<file path="src/rtl/stereo_moving_avg.sv">
// Stereo boxcar (moving-average) low-pass filter for the codec sample path.
// Each channel keeps a ring of the last 2^LOG2_DEPTH samples and a running
// sum of those samples. On every read_ready the oldest ring entry is swapped
// out for the new sample, and the sum is adjusted by the difference. Both
// channels share one write pointer and one arithmetic path shape, but their
// data never mixes.
//
// Strobe semantics: read_ready is a valid-only strobe with no back-pressure.
// Every cycle in which it is high (and reset is low) one sample pair is
// accepted. out_valid is its registered copy: it is high in the cycle after
// the accepting edge, the same cycle that out_left/out_right carry the new
// result. If read_ready is held high, out_valid stays high.
module stereo_moving_avg #(
    parameter int DATA_W     = 24,
    parameter int LOG2_DEPTH = 3
) (
    input  logic              CLOCK_50,
    input  logic              reset,
    input  logic              read_ready,
    input  logic [DATA_W-1:0] in_left,
    input  logic [DATA_W-1:0] in_right,
    input  logic              bypass,
    output logic [DATA_W-1:0] out_left,
    output logic [DATA_W-1:0] out_right,
    output logic              out_valid
);

    localparam int DEPTH = 1 << LOG2_DEPTH;
    localparam int SUM_W = DATA_W + LOG2_DEPTH;
    localparam logic [LOG2_DEPTH-1:0] PTR_ONE = 1;

    logic [DATA_W-1:0]        r_ring_l [DEPTH];
    logic [DATA_W-1:0]        r_ring_r [DEPTH];
    logic signed [SUM_W-1:0]  r_sum_l;
    logic signed [SUM_W-1:0]  r_sum_r;
    logic [LOG2_DEPTH-1:0]    r_ptr;

    logic signed [SUM_W-1:0]  w_in_l_sext;
    logic signed [SUM_W-1:0]  w_in_r_sext;
    logic signed [SUM_W-1:0]  w_old_l_sext;
    logic signed [SUM_W-1:0]  w_old_r_sext;
    logic signed [SUM_W-1:0]  w_sum_l_next;
    logic signed [SUM_W-1:0]  w_sum_r_next;
    logic [DATA_W-1:0]        w_avg_l;
    logic [DATA_W-1:0]        w_avg_r;

    // Next running sums: add the incoming sample, drop the one it overwrites.
    // Taking bits [SUM_W-1:LOG2_DEPTH] of the signed sum is exactly an
    // arithmetic right shift by LOG2_DEPTH (floor toward -inf) truncated to
    // DATA_W bits; the mean of DATA_W-bit values always fits in DATA_W bits.
    always_comb begin
        w_in_l_sext  = {{LOG2_DEPTH{in_left[DATA_W-1]}},  in_left};
        w_in_r_sext  = {{LOG2_DEPTH{in_right[DATA_W-1]}}, in_right};
        w_old_l_sext = {{LOG2_DEPTH{r_ring_l[r_ptr][DATA_W-1]}}, r_ring_l[r_ptr]};
        w_old_r_sext = {{LOG2_DEPTH{r_ring_r[r_ptr][DATA_W-1]}}, r_ring_r[r_ptr]};
        w_sum_l_next = r_sum_l + w_in_l_sext - w_old_l_sext;
        w_sum_r_next = r_sum_r + w_in_r_sext - w_old_r_sext;
        w_avg_l      = w_sum_l_next[SUM_W-1:LOG2_DEPTH];
        w_avg_r      = w_sum_r_next[SUM_W-1:LOG2_DEPTH];
    end

    // History, sums and pointer: cleared by reset, advanced on each strobe,
    // held otherwise. Bypass does not stop the history from being updated, so
    // leaving bypass yields the true window average at once.
    always_ff @(posedge CLOCK_50) begin
        if (reset) begin
            for (int i = 0; i < DEPTH; i++) begin
                r_ring_l[i] <= '0;
                r_ring_r[i] <= '0;
            end
            r_sum_l <= '0;
            r_sum_r <= '0;
            r_ptr   <= '0;
        end else if (read_ready) begin
            r_ring_l[r_ptr] <= in_left;
            r_ring_r[r_ptr] <= in_right;
            r_sum_l         <= w_sum_l_next;
            r_sum_r         <= w_sum_r_next;
            r_ptr           <= r_ptr + PTR_ONE;
        end
    end

    // Output registers: filtered or bypassed sample on each strobe, hold when
    // idle; out_valid is a registered copy of an accepted strobe.
    always_ff @(posedge CLOCK_50) begin
        if (reset) begin
            out_left  <= '0;
            out_right <= '0;
            out_valid <= 1'b0;
        end else begin
            out_valid <= read_ready;
            if (read_ready) begin
                out_left  <= bypass ? in_left  : w_avg_l;
                out_right <= bypass ? in_right : w_avg_r;
            end
        end
    end

endmodule

</file>
<file path="config.mk">
export PLATFORM = asap7
export DESIGN_NAME = stereo_moving_avg
export DESIGN_NICKNAME = d
export VERILOG_FILES = /design/src/rtl/stereo_moving_avg.sv
export SDC_FILE = /design/constraint.sdc
export NUM_CORES = 1
export LEC_CHECK = 0
export BUFFER_PORTS_ARGS = -buffer_cell BUFx2_ASAP7_75t_R
export CAP_MARGIN = 20
export CORE_ASPECT_RATIO = 0.6
export CORE_UTILIZATION = 60
export CORNER = WC
export DETAILED_ROUTE_END_ITERATION = 7
export PLACE_DENSITY = 0.8
export SETUP_SLACK_MARGIN = 15.0
export SYNTH_ARGS = -nofsm -noshare
export SYNTH_HDL_FRONTEND = slang
export SYNTH_SLANG_ARGS = --single-unit
export TNS_END_PERCENT = 100
</file>
<file path="constraint.sdc">
# times in ps, capacitances in fF
create_clock -name CLOCK_50 -period 2460 [get_ports CLOCK_50]
set_clock_uncertainty 5 [all_clocks]
set_input_delay 246 -clock CLOCK_50 [delete_from_list [all_inputs] [get_ports CLOCK_50]]
set_output_delay 246 -clock CLOCK_50 [all_outputs]
set_load 5 [all_outputs]
</file>
<file path="asap7_excerpts/config.mk">
# From asap7/config.mk (excerpt)
# A value set with ?= is a default, which the design's own settings replace.
export DONT_USE_CELLS          = *x1p*_ASAP7* *xp*_ASAP7*
export DONT_USE_CELLS          += SDF* ICG*
export IO_PLACER_H             ?= M4
export IO_PLACER_V             ?= M5
export PLACE_DENSITY ?= 0.60
export MIN_ROUTING_LAYER       ?= M2
export MIN_CLK_ROUTING_LAYER   ?= M4
export MAX_ROUTING_LAYER       ?= M7
</file>
<file path="asap7_excerpts/tech.lef">
# From asap7/lef/asap7_tech_1x_201209.lef (excerpt)
LAYER M2
  TYPE ROUTING ;
  DIRECTION HORIZONTAL ;
  WIDTH 0.018 ;
  PITCH 0.045 0.036 ;
END M2
LAYER M3
  TYPE ROUTING ;
  DIRECTION VERTICAL ;
  PITCH 0.036 ;
  WIDTH 0.018 ;
END M3
LAYER M4
  TYPE ROUTING ;
  DIRECTION HORIZONTAL ;
  PITCH 0.048 ;
  WIDTH 0.024 ;
END M4
LAYER M5
  TYPE ROUTING ;
  DIRECTION VERTICAL ;
  PITCH 0.048 ;
  WIDTH 0.024 ;
END M5
LAYER M6
  TYPE ROUTING ;
  DIRECTION HORIZONTAL ;
  PITCH 0.064 ;
  WIDTH 0.032 ;
END M6
LAYER M7
  TYPE ROUTING ;
  DIRECTION VERTICAL ;
  PITCH 0.064 ;
  WIDTH 0.032 ;
  TYPE ROUTING ;
  DIRECTION VERTICAL ;
END M7
# From asap7/lef/asap7sc7p5t_28_R_1x_220121a.lef (excerpt)
SITE asap7sc7p5t
  CLASS CORE ;
  SIZE 0.054 BY 0.270 ;
END asap7sc7p5t
</file>
<file path="asap7_excerpts/setRC.tcl">
# From asap7/setRC.tcl (excerpt)
# kohm/um and fF/um, for estimates until the routed wires are extracted.
set_layer_rc -layer M2 -resistance 4.62311E-02 -capacitance 1.84542E-01
set_layer_rc -layer M3 -resistance 3.63251E-02 -capacitance 1.53955E-01
set_layer_rc -layer M4 -resistance 2.03083E-02 -capacitance 1.89434E-01
set_layer_rc -layer M5 -resistance 1.93005E-02 -capacitance 1.71593E-01
set_layer_rc -layer M6 -resistance 1.18619E-02 -capacitance 1.76146E-01
set_layer_rc -layer M7 -resistance 1.25311E-02 -capacitance 1.47030E-01
set_wire_rc -signal -resistance 3.23151E-02 -capacitance 1.73323E-01
set_wire_rc -clock -resistance 5.13971E-02 -capacitance 1.44549E-01
</file>
<file path="asap7_excerpts/cells.lib">
/* An excerpt, not the whole library; the values are those that the flow read. It holds, for a
   selection of cell families, the type with the most instances after synthesis (run 1). It also
   covers part of the worst setup path after synthesis (run 1). Delay tables are given for some arcs
   of that path, cut to the rows and columns near its slews and loads. Where several tables fit an
   arc's edges, the slowest sets its delay; tables that set no delay on this path are left out. The
   other tables are samples, cut to their first index points. All files have the units and
   conditions of the first. Other cells, attributes and tables are omitted. */
/* asap7/lib/NLDM/asap7sc7p5t_AO_RVT_SS_nldm_211120.lib.gz */
library (asap7sc7p5t_AO_RVT_SS_nldm_211120) {
  delay_model : table_lookup;
  capacitive_load_unit (1,ff);
  leakage_power_unit : "1pW";
  time_unit : "1ps";
  voltage_unit : "1V";
  input_threshold_pct_fall : 50;
  input_threshold_pct_rise : 50;
  nom_temperature : 100;
  nom_voltage : 0.63;
  output_threshold_pct_fall : 50;
  output_threshold_pct_rise : 50;
  slew_lower_threshold_pct_fall : 10;
  slew_lower_threshold_pct_rise : 10;
  slew_upper_threshold_pct_fall : 90;
  slew_upper_threshold_pct_rise : 90;
  operating_conditions (PVT_0P63V_100C) {
    process : 1;
    temperature : 100;
    voltage : 0.63;
  }
  lu_table_template (delay_template_7x7_x1) {
    variable_1 : input_net_transition;
    variable_2 : total_output_net_capacitance;
  }
  cell (AO21x1_ASAP7_75t_R) {
    area : 0.08748;
    pin (Y) {
      direction : output;
      function : "(A1 * A2) + (B)";
      max_capacitance : 46.08;
      timing () {
        related_pin : "A1";
        timing_sense : positive_unate;
        timing_type : combinational;
        cell_fall (delay_template_7x7_x1) {
          index_1 ("10, 20, 40, 80");
          index_2 ("1.44, 2.88");
          values ( \
            "35.7188, 43.6294", \
            "38.566, 46.5066", \
            "44.5827, 52.5318", \
            "53.6596, 61.813" \
          );
        }
      }
    }
    pin (A1) {
      direction : input;
      capacitance : 0.514506;
      rise_capacitance : 0.514506;
      fall_capacitance : 0.50706;
    }
    pin (A2) {
      direction : input;
      capacitance : 0.528252;
      rise_capacitance : 0.528014;
      fall_capacitance : 0.528252;
    }
    pin (B) {
      direction : input;
      capacitance : 0.529141;
      rise_capacitance : 0.525341;
      fall_capacitance : 0.529141;
    }
  }
}
/* asap7/lib/NLDM/asap7sc7p5t_INVBUF_RVT_SS_nldm_220122.lib.gz */
library (asap7sc7p5t_INVBUF_RVT_SS_nldm_211120) {
  cell (BUFx2_ASAP7_75t_R) {
    area : 0.0729;
    leakage_power () {
      value : 1885.9;
    }
    pin (Y) {
      direction : output;
      function : "A";
      max_capacitance : 92.16;
    }
    pin (A) {
      direction : input;
      capacitance : 0.5065;
      rise_capacitance : 0.5065;
      fall_capacitance : 0.506375;
    }
  }
  cell (INVx1_ASAP7_75t_R) {
    area : 0.04374;
    leakage_power () {
      value : 707.158;
    }
    pin (Y) {
      direction : output;
      function : "!A";
      max_capacitance : 46.08;
    }
    pin (A) {
      direction : input;
      capacitance : 0.578766;
      rise_capacitance : 0.578766;
      fall_capacitance : 0.578112;
    }
  }
}
/* asap7/lib/NLDM/asap7sc7p5t_OA_RVT_SS_nldm_211120.lib.gz */
library (asap7sc7p5t_OA_RVT_SS_nldm_211120) {
  lu_table_template (delay_template_7x7_x1) {
    variable_1 : input_net_transition;
    variable_2 : total_output_net_capacitance;
  }
  power_lut_template (power_template_7x7_x1) {
    variable_1 : input_transition_time;
    variable_2 : total_output_net_capacitance;
  }
  cell (OA21x2_ASAP7_75t_R) {
    area : 0.10206;
    leakage_power () {
      value : 2495.68;
    }
    pin (Y) {
      direction : output;
      function : "(A1 * B) + (A2 * B)";
      max_capacitance : 92.16;
      timing () {
        related_pin : "A1";
        timing_sense : positive_unate;
        timing_type : combinational;
        cell_fall (delay_template_7x7_x1) {
          index_1 ("10, 20, 40, 80");
          index_2 ("1.44, 2.88");
          values ( \
            "37.5927, 42.8843", \
            "39.8877, 45.1951", \
            "44.634, 49.9064", \
            "52.34, 57.9114" \
          );
        }
      }
      internal_power () {
        related_pin : "B";
        when : "(!A1 * A2)";
        rise_power (power_template_7x7_x1) {
          index_1 ("5, 10");
          index_2 ("1.44, 2.88");
          values ( \
            "0.137654, 0.143701", \
            "0.135728, 0.141562" \
          );
        }
      }
    }
    pin (A1) {
      direction : input;
      capacitance : 0.513005;
      rise_capacitance : 0.508331;
      fall_capacitance : 0.513005;
    }
    pin (A2) {
      direction : input;
      capacitance : 0.542924;
      rise_capacitance : 0.542924;
      fall_capacitance : 0.542145;
    }
    pin (B) {
      direction : input;
      capacitance : 0.531608;
      rise_capacitance : 0.531608;
      fall_capacitance : 0.525547;
    }
  }
}
/* asap7/lib/NLDM/asap7sc7p5t_SEQ_RVT_SS_nldm_220123.lib */
library (asap7sc7p5t_SEQ_RVT_SS_nldm_220123) {
  lu_table_template (delay_template_7x7) {
    variable_1 : input_net_transition;
    variable_2 : total_output_net_capacitance;
  }
  power_lut_template (passive_power_template_7x1) {
    variable_1 : input_transition_time;
  }
  cell (DFFHQNx1_ASAP7_75t_R) {
    area : 0.2916;
    leakage_power () {
      value : 3148.24;
    }
    pin (QN) {
      direction : output;
      function : "IQN";
      max_capacitance : 46.08;
      timing () {
        related_pin : "CLK";
        timing_sense : non_unate;
        timing_type : rising_edge;
        cell_rise (delay_template_7x7) {
          index_1 ("5, 10");
          index_2 ("2.88, 5.76");
          values ( \
            "89.0468, 110.158", \
            "90.8545, 111.962" \
          );
        }
      }
    }
    pin (CLK) {
      direction : input;
      capacitance : 0.446638;
      rise_capacitance : 0.446567;
      fall_capacitance : 0.446638;
      internal_power () {
        when : "(!D * !QN)";
        fall_power (passive_power_template_7x1) {
          index_1 ("5, 10");
          values ( \
            "0.451302, 0.449199" \
          );
        }
      }
    }
    pin (D) {
      direction : input;
      capacitance : 0.524726;
      rise_capacitance : 0.524726;
      fall_capacitance : 0.518657;
    }
    ff (IQN,IQNN) {
      clocked_on : "CLK";
      next_state : "!D";
    }
  }
}
/* asap7/lib/NLDM/asap7sc7p5t_SIMPLE_RVT_SS_nldm_211120.lib.gz */
library (asap7sc7p5t_SIMPLE_RVT_SS_nldm_211120) {
  lu_table_template (delay_template_7x7_x1) {
    variable_1 : input_net_transition;
    variable_2 : total_output_net_capacitance;
  }
  cell (MAJx2_ASAP7_75t_R) {
    area : 0.13122;
    pin (Y) {
      direction : output;
      function : "(A * B) + (A * C) + (B * C)";
      max_capacitance : 92.16;
      timing () {
        related_pin : "B";
        timing_sense : positive_unate;
        timing_type : combinational;
        when : "(A * !C)";
        cell_fall (delay_template_7x7_x1) {
          index_1 ("40, 80, 160");
          index_2 ("1.44, 2.88");
          values ( \
            "53.4708, 59.0112", \
            "64.5474, 70.1343", \
            "80.3838, 86.2804" \
          );
        }
      }
    }
    pin (A) {
      direction : input;
      capacitance : 0.55588;
      rise_capacitance : 0.555594;
      fall_capacitance : 0.55588;
    }
    pin (B) {
      direction : input;
      capacitance : 1.04623;
      rise_capacitance : 1.03783;
      fall_capacitance : 1.04623;
    }
    pin (C) {
      direction : input;
      capacitance : 0.882621;
      rise_capacitance : 0.882621;
      fall_capacitance : 0.880914;
    }
  }
  cell (OR3x1_ASAP7_75t_R) {
    area : 0.08748;
    pin (Y) {
      direction : output;
      function : "(A) + (B) + (C)";
      max_capacitance : 46.08;
      timing () {
        related_pin : "B";
        timing_sense : positive_unate;
        timing_type : combinational;
        cell_fall (delay_template_7x7_x1) {
          index_1 ("10, 20");
          index_2 ("0.72, 1.44");
          values ( \
            "43.5176, 49.032", \
            "45.6194, 51.1394" \
          );
        }
      }
    }
    pin (A) {
      direction : input;
      capacitance : 0.549179;
      rise_capacitance : 0.549179;
      fall_capacitance : 0.548439;
    }
    pin (B) {
      direction : input;
      capacitance : 0.510903;
      rise_capacitance : 0.504309;
      fall_capacitance : 0.510903;
    }
    pin (C) {
      direction : input;
      capacitance : 0.511424;
      rise_capacitance : 0.50249;
      fall_capacitance : 0.511424;
    }
  }
  cell (XNOR2x2_ASAP7_75t_R) {
    area : 0.16038;
    pin (Y) {
      direction : output;
      function : "(A * B) + (!A * !B)";
      max_capacitance : 92.16;
      timing () {
        related_pin : "B";
        timing_sense : negative_unate;
        timing_type : combinational;
        when : "!A";
        cell_fall (delay_template_7x7_x1) {
          index_1 ("20, 40");
          index_2 ("1.44, 2.88");
          values ( \
            "55.9515, 61.5495", \
            "61.3654, 66.9726" \
          );
        }
      }
    }
    pin (A) {
      direction : input;
      capacitance : 0.902191;
      rise_capacitance : 0.901377;
      fall_capacitance : 0.902191;
    }
    pin (B) {
      direction : input;
      capacitance : 0.858791;
      rise_capacitance : 0.858791;
      fall_capacitance : 0.773648;
    }
  }
}
</file>
==> Cells and area after synthesis (run 1), for the excerpt's cell types <==
{ "synth_cells_by_type": {"columns": ["cell_type", "count", "total_area_um2"], "rows": [
  ["DFFHQNx1", 493, 143.759],
  ["BUFx2", 394, 28.723],
  ["OA21x2", 368, 37.558],
  ["INVx1", 345, 15.090],
  ["AO21x1", 177, 15.484],
  ["OR3x1", 113, 9.885],
  ["XNOR2x2", 39, 6.255],
  ["MAJx2", 33, 4.330],
  ["types not in the excerpt (33)", 1337, 152.361],
  ["all cells", 3299, 413.445]
]} }

==> Cell delays on the worst setup path before layout (run 1) <==
OpenSTA, ideal clock, no wires.
{ "synth_launch": {"kind": "register to register", "launch_clock_arrival_ps": 0.0} }
{ "synth_path_arcs": {"columns": ["cell_type", "pins", "edges", "in_slew_ps", "load_fF", "cell_delay_ps"], "rows": [
  ["DFFHQNx1", "CLK -> QN", "rise -> rise", 0.0, 3.13, 89.1],
  ["BUFx2", "A -> Y", "rise -> rise", 62.2, 5.51, 56.6],
  ["BUFx2", "A -> Y", "rise -> rise", 45.4, 5.06, 50.7],
  ["BUFx2", "A -> Y", "rise -> rise", 41.9, 9.24, 63.4],
  ["NAND2x1", "B -> Y", "rise -> fall", 70.8, 0.37, 18.3],
  ["OA211x2", "C -> Y", "fall -> fall", 21.1, 0.51, 56.6],
  ["OR3x1", "B -> Y", "fall -> fall", 19.7, 0.53, 44.1],
  ["OA21x2", "B -> Y", "fall -> fall", 17.0, 1.40, 29.1],
  ["FAx1", "CI -> CON", "fall -> rise", 17.8, 3.37, 65.9],
  ["FAx1", "CON -> SN", "rise -> fall", 127.7, 1.64, 51.0],
  ["INVx1", "A -> Y", "fall -> rise", 64.7, 2.54, 42.0],
  ["FAx1", "A -> CON", "rise -> fall", 51.8, 1.95, 44.7],
  ["MAJx2", "B -> Y", "fall -> fall", 59.1, 1.36, 58.5],
  ["OA211x2", "A2 -> Y", "fall -> fall", 20.9, 1.03, 51.0],
  ["OA21x2", "A1 -> Y", "fall -> fall", 22.4, 1.83, 41.9],
  ["AO21x1", "A2 -> Y", "fall -> fall", 19.8, 1.79, 39.1],
  ["AO21x1", "A1 -> Y", "fall -> fall", 25.4, 2.24, 44.6],
  ["OR2x2", "A -> Y", "fall -> fall", 29.7, 1.79, 43.0],
  ["AOI22x1", "B1 -> Y", "fall -> rise", 19.4, 0.86, 22.9],
  ["XNOR2x2", "B -> Y", "rise -> fall", 29.7, 0.99, 56.8],
  ["OA211x2", "A2 -> Y", "fall -> fall", 16.7, 0.51, 47.7],
  ["BUFx2", "A -> Y", "fall -> fall", 19.7, 0.52, 29.9]
]} }
{ "synth_path_end": {"arrival_time_ps": 1047.0, "required_time_ps": 2446.5, "path_slack_ps": 1399.6} }

==> results of run 1 <==
-- cell usage in the layout, fill, tap and decap left out, drive strengths merged, types with 69 or more instances in the layout --
cell type,netlist,layout
OR2,69,69
OA21,368,368
OAI21,345,345
NAND2,286,286
AND2,69,69
OA211,292,292
OR3,114,114
AO21,177,177
DFFHQN,493,493
INV,346,357
BUF,398,173
-- state kept, by name (all words and copies together), names as in the netlist, named ones only --
| register | flops |
|---|---|
| r_sum_r | 27 |
| r_ptr | 3 |
| out_valid | 1 |
| r_ring_r | 192 |
| out_left | 24 |
| r_sum_l | 27 |
| out_right | 24 |
| r_ring_l | 192 |
-- layer usage --
layer | GRT usage, % | up-vias | routed length, um
M7 | 0 | - | 0
M5 | 1.10 | 10 | 114
M4 | 4.51 | 133 | 1550
M2 | 36.5 | 15799 | 3550
M3 | 22.8 | 2342 | 3770
M1 | - | 10460 | -
M6 | 0 | 0 | 12
-- report_power, final --
group | switching [mW] | total [mW] | leakage [nW] | internal (mW)
registers | 0.0187 | 0.239 | 1290 | 0.219
logic | 0.182 | 0.375 | 4140 | 0.189
clock network | 0.0665 | 0.137 | 235 | 0.0699
total | 0.267 | 0.751 | 5670 | 0.478
-- cell families (layout without fill, tap and decap cells) --
| family | Yosys count | count (layout) |
|---|---|---|
| AO/OA/AOI/OAI | 1270 | 1270 |
| AND/OR/NAND/NOR | 606 | 606 |
| flip-flops | 493 | 493 |
| XOR/XNOR | 101 | 101 |
| buffers and inverters | 744 | 532 |
| adder cells (fa/ha/maj) | 85 | 85 |
-- critical path, cell delays in order (launching register included) --
cell      delay [ps]
DFFHQNx3         184
INVx4            103
BUFx3            133
OA211x2          105
OR3x1             48
OA21x2            33
FAx1             127
XOR2x2            83
OA211x2           47
OA21x2            41
AO21x1            45
AO21x1            57
OA31x2            58
XNOR2x2           56
OA21x2            38
AOI211x1          21
-- worst paths after layout --
| path | startpoint | endpoint | slack [ps] | cells after the start |
|---|---|---|---|---|
| worst max-delay path | register | out_right[23]$_SDFFE_PP0P_ | 1190 | 15 |
| worst min-delay path | out_right[3]$_SDFFE_PP0P_ | out_right[3]$_SDFFE_PP0P_ | 84 | 1 |
| worst max register to register | register | out_right[23]$_SDFFE_PP0P_ | 1190 | 15 |
| worst min register to register | out_right[3]$_SDFFE_PP0P_ | out_right[3]$_SDFFE_PP0P_ | 84 | 1 |
-- area by class of cell --
class | instances | area [um2]
Inverter | 346 | 15.3
Tap cell | 188 | 5.48
Timing Repair Buffer | 138 | 11.2
Clock inverter | 13 | 1.57
Clock buffer | 35 | 10.0
Sequential cell | 493 | 144
Fill cell | 3341 | 273
Multi-Input combinational cell | 2062 | 225
==> results.ini, run 1 <==
[run_status]
outcome=finished, violations left
violations=slew limit

[logic_synthesis]
synth.top_cell.area_share_pct=34.8
ys.flop_type=DFFHQNx1
postSynthNetCount=3403
syn_avg_cell_area_um2=0.125
synth_area_leaders=DFFHQNx1 (35%), OAI21x1 (9.7%), OA21x2 (9.1%), OA211x2 (8.2%), BUFx2 (6.9%)
yosys_warnings=1
ys_async_sr_fraction_pct=0
synth_common_cells=DFFHQNx1 (493), BUFx2 (394), OA21x2 (368)
synth_cell_type_count=41
synth_seq_area_share_pct=34.8
ys_ff_latch=493
yosysTopAreaCell=DFFHQNx1
yosys.area_share.simple_pct=13.0
synth_xor_area_share_pct=3.95
synth_comb_area_leader=compound AO/OA/AOI/OAI gates
syn_area_um2=413
synth_most_common_cell=DFFHQNx1
synth_adder_area_share_pct=3.61
synth_compound_area_share_pct=34.0
syn_inst=3299

[global_routing]
gr-total-overflow=0
grt_use_total_pct=13.2
grt_pass1_vias=25002
grt_max_degree=97
grt_pass1_wl_um=13700

[die]
ioPinCount=101
placement_rows=75
die_x_um=35.9
initial_core_util_pct=60.3
core_area_um2=686
dieArea_um2=801
fp.dieH_um=22.3

[run]
maxCapViolations=0

[drt]
drt_wl_total_um=9000
drt_iter0_markers=811
post_drt_via_cell_ratio=8.78
ant_nets=0
wire_per_inst_um=2.75
drc=0
dr.pass1.iters=4
vias=28744

[finish]
layout-drive-gt1-share_pct=36.7
final_area_um2=413
antennaDiodeCount=0
syn_to_final_growth_pct=-0.173
stdcell_count=3275
fin_util_pct=60.2
final_nets=3171

[pwr]
finalPower_mw=0.751
ir_worst_vdd_v=0.000875
p_leak_nw=5670
power_density_nw_per_um2=1820

[clock_network]
insertion_delay_ps=148
clock_path_buffers=3
clk_transition_reported_paths_ps=27
ctsHoldBuffers=0
cts-root-buf=BUFx8
cts-buffers-inserted=26
cts_sinks=493
cts_tree=built
post_cts_resized=0
h-tree-depth=1
cts_setup_buffers=0

[sta]
timing.final.crit_share_pct=51.6
hold_viol_final=0
fin_ws_ps=1190
finalSetupViolations=0
slew-limit-headroom_pct=-8.88
slew_violations=47
rsz0062_at_grt=no
period_minus_slack_ps=1270
max_freq_mhz=787
tightest_slew_ps=348
final.setup.tns_ps=0
whs_ps=83.9

[place]
placed_area_um2=401
place_inst=3227
numPortBuffers=100
place.gp.congestion=0.618
post-place-ws_ps=1227
dpl.hpwl_um=6010

[setup_path]
worst_ep_arrival_time_ps=1388
path_max_fanout=48
cp-end-kind=register
crit_type=register to register
required_ps=2578
setup.worst_path.start_class=register

[min_path]
min_path_type=register to register

(Power assumes the default switching activity.)
==> run 2, diff against run 1 <==
==> constraint.sdc (replaced) <==
# times in ps, capacitances in fF
create_clock -name CLOCK_50 -period 1220 [get_ports CLOCK_50]
set_clock_uncertainty 5 [all_clocks]
set_input_delay 122 -clock CLOCK_50 [delete_from_list [all_inputs] [get_ports CLOCK_50]]
set_output_delay 122 -clock CLOCK_50 [all_outputs]
set_load 5 [all_outputs]
==> run 2 against run 1 <==
The run still ends with slew limit unresolved. Worst hold slack lost 57 ps. Worst setup slack got worse by 1100 ps. Sequential share of layout area is essentially flat. Critical endpoint unchanged. Largest cell class unchanged. Highest routed layer unchanged.
==> results.ini, run 2 (same netlist as run 1, synthesis figures left out) <==
[setup_path]
worst_ep_arrival_time_ps=1222
cp_num_buf_inv=2
crit_type=register to register
required_ps=1327
slowest_stage=FAx1
setup.worst_path.start_class=register
path_max_fanout=83
crit_chain=BUFx6f > BUFx2 > NAND2x1 > OA211x2 > AO21x1 > OA21x2 > FAx1 > XOR2x2 > AND2x2 > AND2x2 > AO21x1 > AO21x1 > OA31x2 > XNOR2x2 > OA21x2 > AOI211x1
critical-path-max-stage-delay_ps=153
cp-end-kind=register
crit_family=compound AO/OA/AOI/OAI gates
path_common_cell=AO21x1

[finish]
nFillCells=3249
layout-drive-gt1-share_pct=36.9
seq_area_um2=144
antennaDiodeCount=0
reg_top3=r_ring_l x192, r_ring_r x192
syn_to_final_growth_pct=-0.0670
layout_commonest_cell=DFFHQNx1
final_nets=3184
final_cell_mix=DFFHQNx1 (490), OA21x2 (368), OAI21x1 (345)
multi_input_area_um2=225

[clock_network]
ctsHoldBuffers=0
cts_setup_buffers=0
cts-root-buf=BUFx8
post_cts_resized=0
clock_path_buffers=3
cts-buffers-inserted=25
clk_transition_reported_paths_ps=30
h-tree-depth=1
cts_sinks=493
cts_tree=built
insertion_delay_ps=143

[die]
ioPinCount=101
placement_rows=75
fp.dieH_um=22.3
die_x_um=35.9
core_area_um2=686
initial_core_util_pct=60.3
dieArea_um2=801

[sta]
fin_ws_ps=105
hold_viol_final=0
final.setup.tns_ps=0
period_minus_slack_ps=1115
finalSetupViolations=0
timing.final.crit_share_pct=91.4
max_freq_mhz=897
slew-limit-headroom_pct=-12.1
tightest_slew_ps=359
rsz0062_at_grt=no
slew_violations=40

[run_status]
violations=slew limit
outcome=finished, violations left

[drt]
ant_nets=0
vias=28655
route.m3.wl_um=3730
drt_iter0_markers=868
wire_per_inst_um=2.74
dr.pass1.iters=4
wl_m2_um=3620
route.m4.wl_um=1530
drt_wl_total_um=9010
drc=0
post_drt_via_cell_ratio=8.72

[global_routing]
grt_pass1_wl_um=13700
grt_use_total_pct=13.2
gr-total-overflow=0
grt_pass1_vias=24957
grt_max_degree=98

[place]
dpl.hpwl_um=6150
numPortBuffers=100
post-place-ws_ps=131
place.gp.congestion=0.623

[pwr]
power_density_nw_per_um2=3640
p_leak_nw=5680
ir_worst_vdd_v=0.00176

[min_path]
min_path_type=input port to register

[run]
maxCapViolations=0

## run 2: changes by cell type in the layout (fill, tap and decap cells not counted), sizes merged
cell | previous run | this run
BUF | 173 | 188
INV | 357 | 352
## run 2: metal layers
metal	up-vias	track usage, %	share of wire [%]
M1	10485	-	-
M2	15840	37.0	40
M3	2209	22.5	41
M4	115	4.44	17
M5	6	1.24	1.4
M6	0	0	0.11
M7	-	0	0
## run 2: area by class of cell
class | count | area share [%]
Tap cell | 188 | 1.33
Inverter | 346 | 3.71
Multi-Input combinational cell | 2062 | 54.5
Clock buffer | 36 | 2.35
Timing Repair Buffer | 152 | 2.97
Sequential cell | 493 | 34.8
Clock inverter | 8 | 0.286
## run 2: metrics by stage
step / power [mW] / util [%] / hold slack, ps / instances / cell area (um2)
2_1_floorplan: 1.16 / - / 79.1 / 3299 / 413
3_3_place_gp: 1.23 / 58.7 / 82.6 / 3241 / 402
3_5_place_dp: 1.24 / 58.7 / 82.8 / 3241 / 402
4_1_cts: 1.49 / 60.3 / 24.0 / 3285 / 413
5_1_grt: 1.54 / 60.3 / 22.4 / 3285 / 413
6_report: 1.50 / 60.3 / 26.9 / 3285 / 413
## run 2: worst paths after layout
kind / cells past startpoint / end / slack (ps) / start
setup / recovery: 16 / out_right[23]$_SDFFE_PP0P_ / 105 / register
hold / removal: 2 / r_ring_r[0][20]$_SDFFCE_PN0P_ / 27 / in_right[20]
setup reg to reg: 16 / out_right[23]$_SDFFE_PP0P_ / 105 / register
hold reg to reg: 1 / out_right[2]$_SDFFE_PP0P_ / 84 / out_right[2]$_SDFFE_PP0P_
## run 2: power breakdown
part / switching, mW / internal (mW) / leakage [nW]
clock: 0.132 / 0.134 / 222
combinational: 0.371 / 0.382 / 4160
sequential: 0.0353 / 0.442 / 1290
==> run 3, diff against run 2 <==
--- a/config.mk
+++ b/config.mk
@@ -11,6 +11,7 @@
 export CORE_UTILIZATION = 60
 export CORNER = WC
 export DETAILED_ROUTE_END_ITERATION = 7
+export HOLD_SLACK_MARGIN = 3.0
 export PLACE_DENSITY = 0.8
 export SETUP_SLACK_MARGIN = 15.0
 export SYNTH_ARGS = -nofsm -noshare
==> constraint.sdc (replaced) <==
# times in ps, capacitances in fF
create_clock -name CLOCK_50 -period 1270 [get_ports CLOCK_50]
set_clock_uncertainty 5 [all_clocks]
set_input_delay 127 -clock CLOCK_50 [delete_from_list [all_inputs] [get_ports CLOCK_50]]
set_output_delay 127 -clock CLOCK_50 [all_outputs]
set_load 5 [all_outputs]
==> run 3 against run 2 <==
The flow still finishes with violations (slew limit). Via count increased by 0.44%. Die area stayed put. Critical endpoint unchanged. Combinational power fell by 4.1%. Sequential cell count unchanged. Sequential power shrank 4%. Sequential share of layout area unchanged. Total power is 3.8% lower.
==> results.ini, run 3 (same netlist as run 1, synthesis figures left out) <==
[run_status]
outcome=finished, violations left
violations=slew limit

[global_routing]
grt_use_total_pct=13.3
grt_max_degree=97
gr-total-overflow=0
grt_pass1_wl_um=13700
grt_pass1_vias=24915

[finish]
reg_top3=r_ring_l x192, r_ring_r x192
final_cell_mix=DFFHQNx1 (490), OA21x2 (368), OAI21x1 (345)
final_area_um2=413
nFillCells=3331
antennaDiodeCount=0
syn_to_final_growth_pct=-0.0670
layout_commonest_cell=DFFHQNx1
layout-drive-gt1-share_pct=36.9
final_nets=3183

[setup_path]
r2r_slack_ps=145
cp_num_buf_inv=1
required_ps=1381
path_max_fanout=96
crit_chain=BUFx6f > OA211x2 > OR3x1 > OA21x2 > FAx1 > XOR2x2 > AO32x1 > OA21x2 > AO21x1 > AO21x1 > OA31x2 > XNOR2x2 > OA21x2 > AOI211x1
worst_ep_arrival_time_ps=1236
rr_endpoint=out_right[23]$_SDFFE_PP0P_
cp-end-kind=register
setup.worst_path.start_class=register
path_common_cell=OA21x2
slowest_stage=DFFHQNx3
crit_family=compound AO/OA/AOI/OAI gates
worstRegToRegCells=14
crit_type=register to register
critical-path-max-stage-delay_ps=152

[drt]
route.m3.wl_um=3820
wl_m2_um=3620
post_drt_via_cell_ratio=8.76
drt_wl_total_um=9080
drt_iter0_markers=844
dr.pass1.iters=4
route.m4.wl_um=1550
drc=0
wire_per_inst_um=2.76
ant_nets=0
vias=28780

[run]
maxCapViolations=0

[clock_network]
clk_transition_reported_paths_ps=27
insertion_delay_ps=146
clock_path_buffers=3
h-tree-depth=1
ctsHoldBuffers=0
post_cts_resized=0
cts_sinks=493
cts-buffers-inserted=26
cts_tree=built
cts_setup_buffers=0
cts-root-buf=BUFx8

[die]
die_x_um=35.9
placement_rows=75
initial_core_util_pct=60.3
core_area_um2=686
ioPinCount=101
fp.dieH_um=22.3
dieArea_um2=801

[place]
post-place-ws_ps=182
dpl.hpwl_um=6120
placed_area_um2=402
place.gp.congestion=0.623
numPortBuffers=100

[sta]
period_minus_slack_ps=1125
slew_violations=61
slew-limit-headroom_pct=-15.0
hold_viol_final=0
tightest_slew_ps=368
timing.final.crit_share_pct=88.6
fin_ws_ps=145
rsz0062_at_grt=no
final.setup.tns_ps=0
finalSetupViolations=0
max_freq_mhz=889

[pwr]
p_leak_nw=5680
ir_worst_vdd_v=0.00200
power_density_nw_per_um2=3500

[min_path]
worstHoldStart=in_left[11]
whs_path_depth=2
worstHoldEndpoint=r_ring_l[0][11]$_SDFFCE_PN0P_
min_path_type=input port to register

==> run 3: final cells by class <==
type	count	area, um2	area share (%)
timing repair buffer	150	12.1	2.94
inverter	346	15.3	3.71
multi-input combinational	2062	225	54.5
sequential	493	144	34.8
clock buffer	41	10.1	2.46
tap	188	5.48	1.33
clock inverter	5	0.919	0.222
==> run 3: power breakdown <==
group          internal (mW)  switching [mW]
clock network          0.132           0.126
registers              0.425          0.0348
logic                  0.367           0.355
==> run 3: worst register-to-register path: stages (launching register included) <==
cell	delay, ps
DFFHQNx3	152
BUFx6f	69
OA211x2	214
OR3x1	54
OA21x2	38
FAx1	129
XOR2x2	84
AO32x1	39
OA21x2	39
AO21x1	45
AO21x1	55
OA31x2	57
XNOR2x2	57
OA21x2	39
AOI211x1	21
==> run 3: routing by layer <==
layer	vias up	global-route usage [%]	part of all wire, %
M7	-	0	0
M6	0	0	0
M5	0	0.963	0.98
M4	94	5.03	17
M3	2222	23.0	42
M2	15983	36.5	40
M1	10481	-	-
==> run 3: worst max-delay path by stage <==
stage               startpoint                         end  slack (ps)  depth (start not counted)
global placement      register    r_sum_l[26]$_SDFFE_PP0P_         197                         16
floorplan             register    r_sum_r[22]$_SDFFE_PP0P_         210                         20
detailed placement    register    r_sum_l[26]$_SDFFE_PP0P_         182                         16
finish                register  out_right[23]$_SDFFE_PP0P_         145                         14
CTS                   register    r_sum_l[26]$_SDFFE_PP0P_         177                         16
global route          register    r_sum_l[26]$_SDFFE_PP0P_         131                         16
==> run 3: per-stage QoR <==
| stage | hold slack, ps | util, % | std cells | total power [mW] |
|---|---|---|---|---|
| floorplan | 79.1 | - | 3299 | 1.12 |
| global placement | 83.1 | 58.6 | 3239 | 1.18 |
| detailed placement | 83.1 | 58.6 | 3239 | 1.19 |
| CTS | 23.2 | 60.3 | 3285 | 1.44 |
| global route | 23.5 | 60.3 | 3285 | 1.48 |
| finish | 28.7 | 60.3 | 3285 | 1.45 |
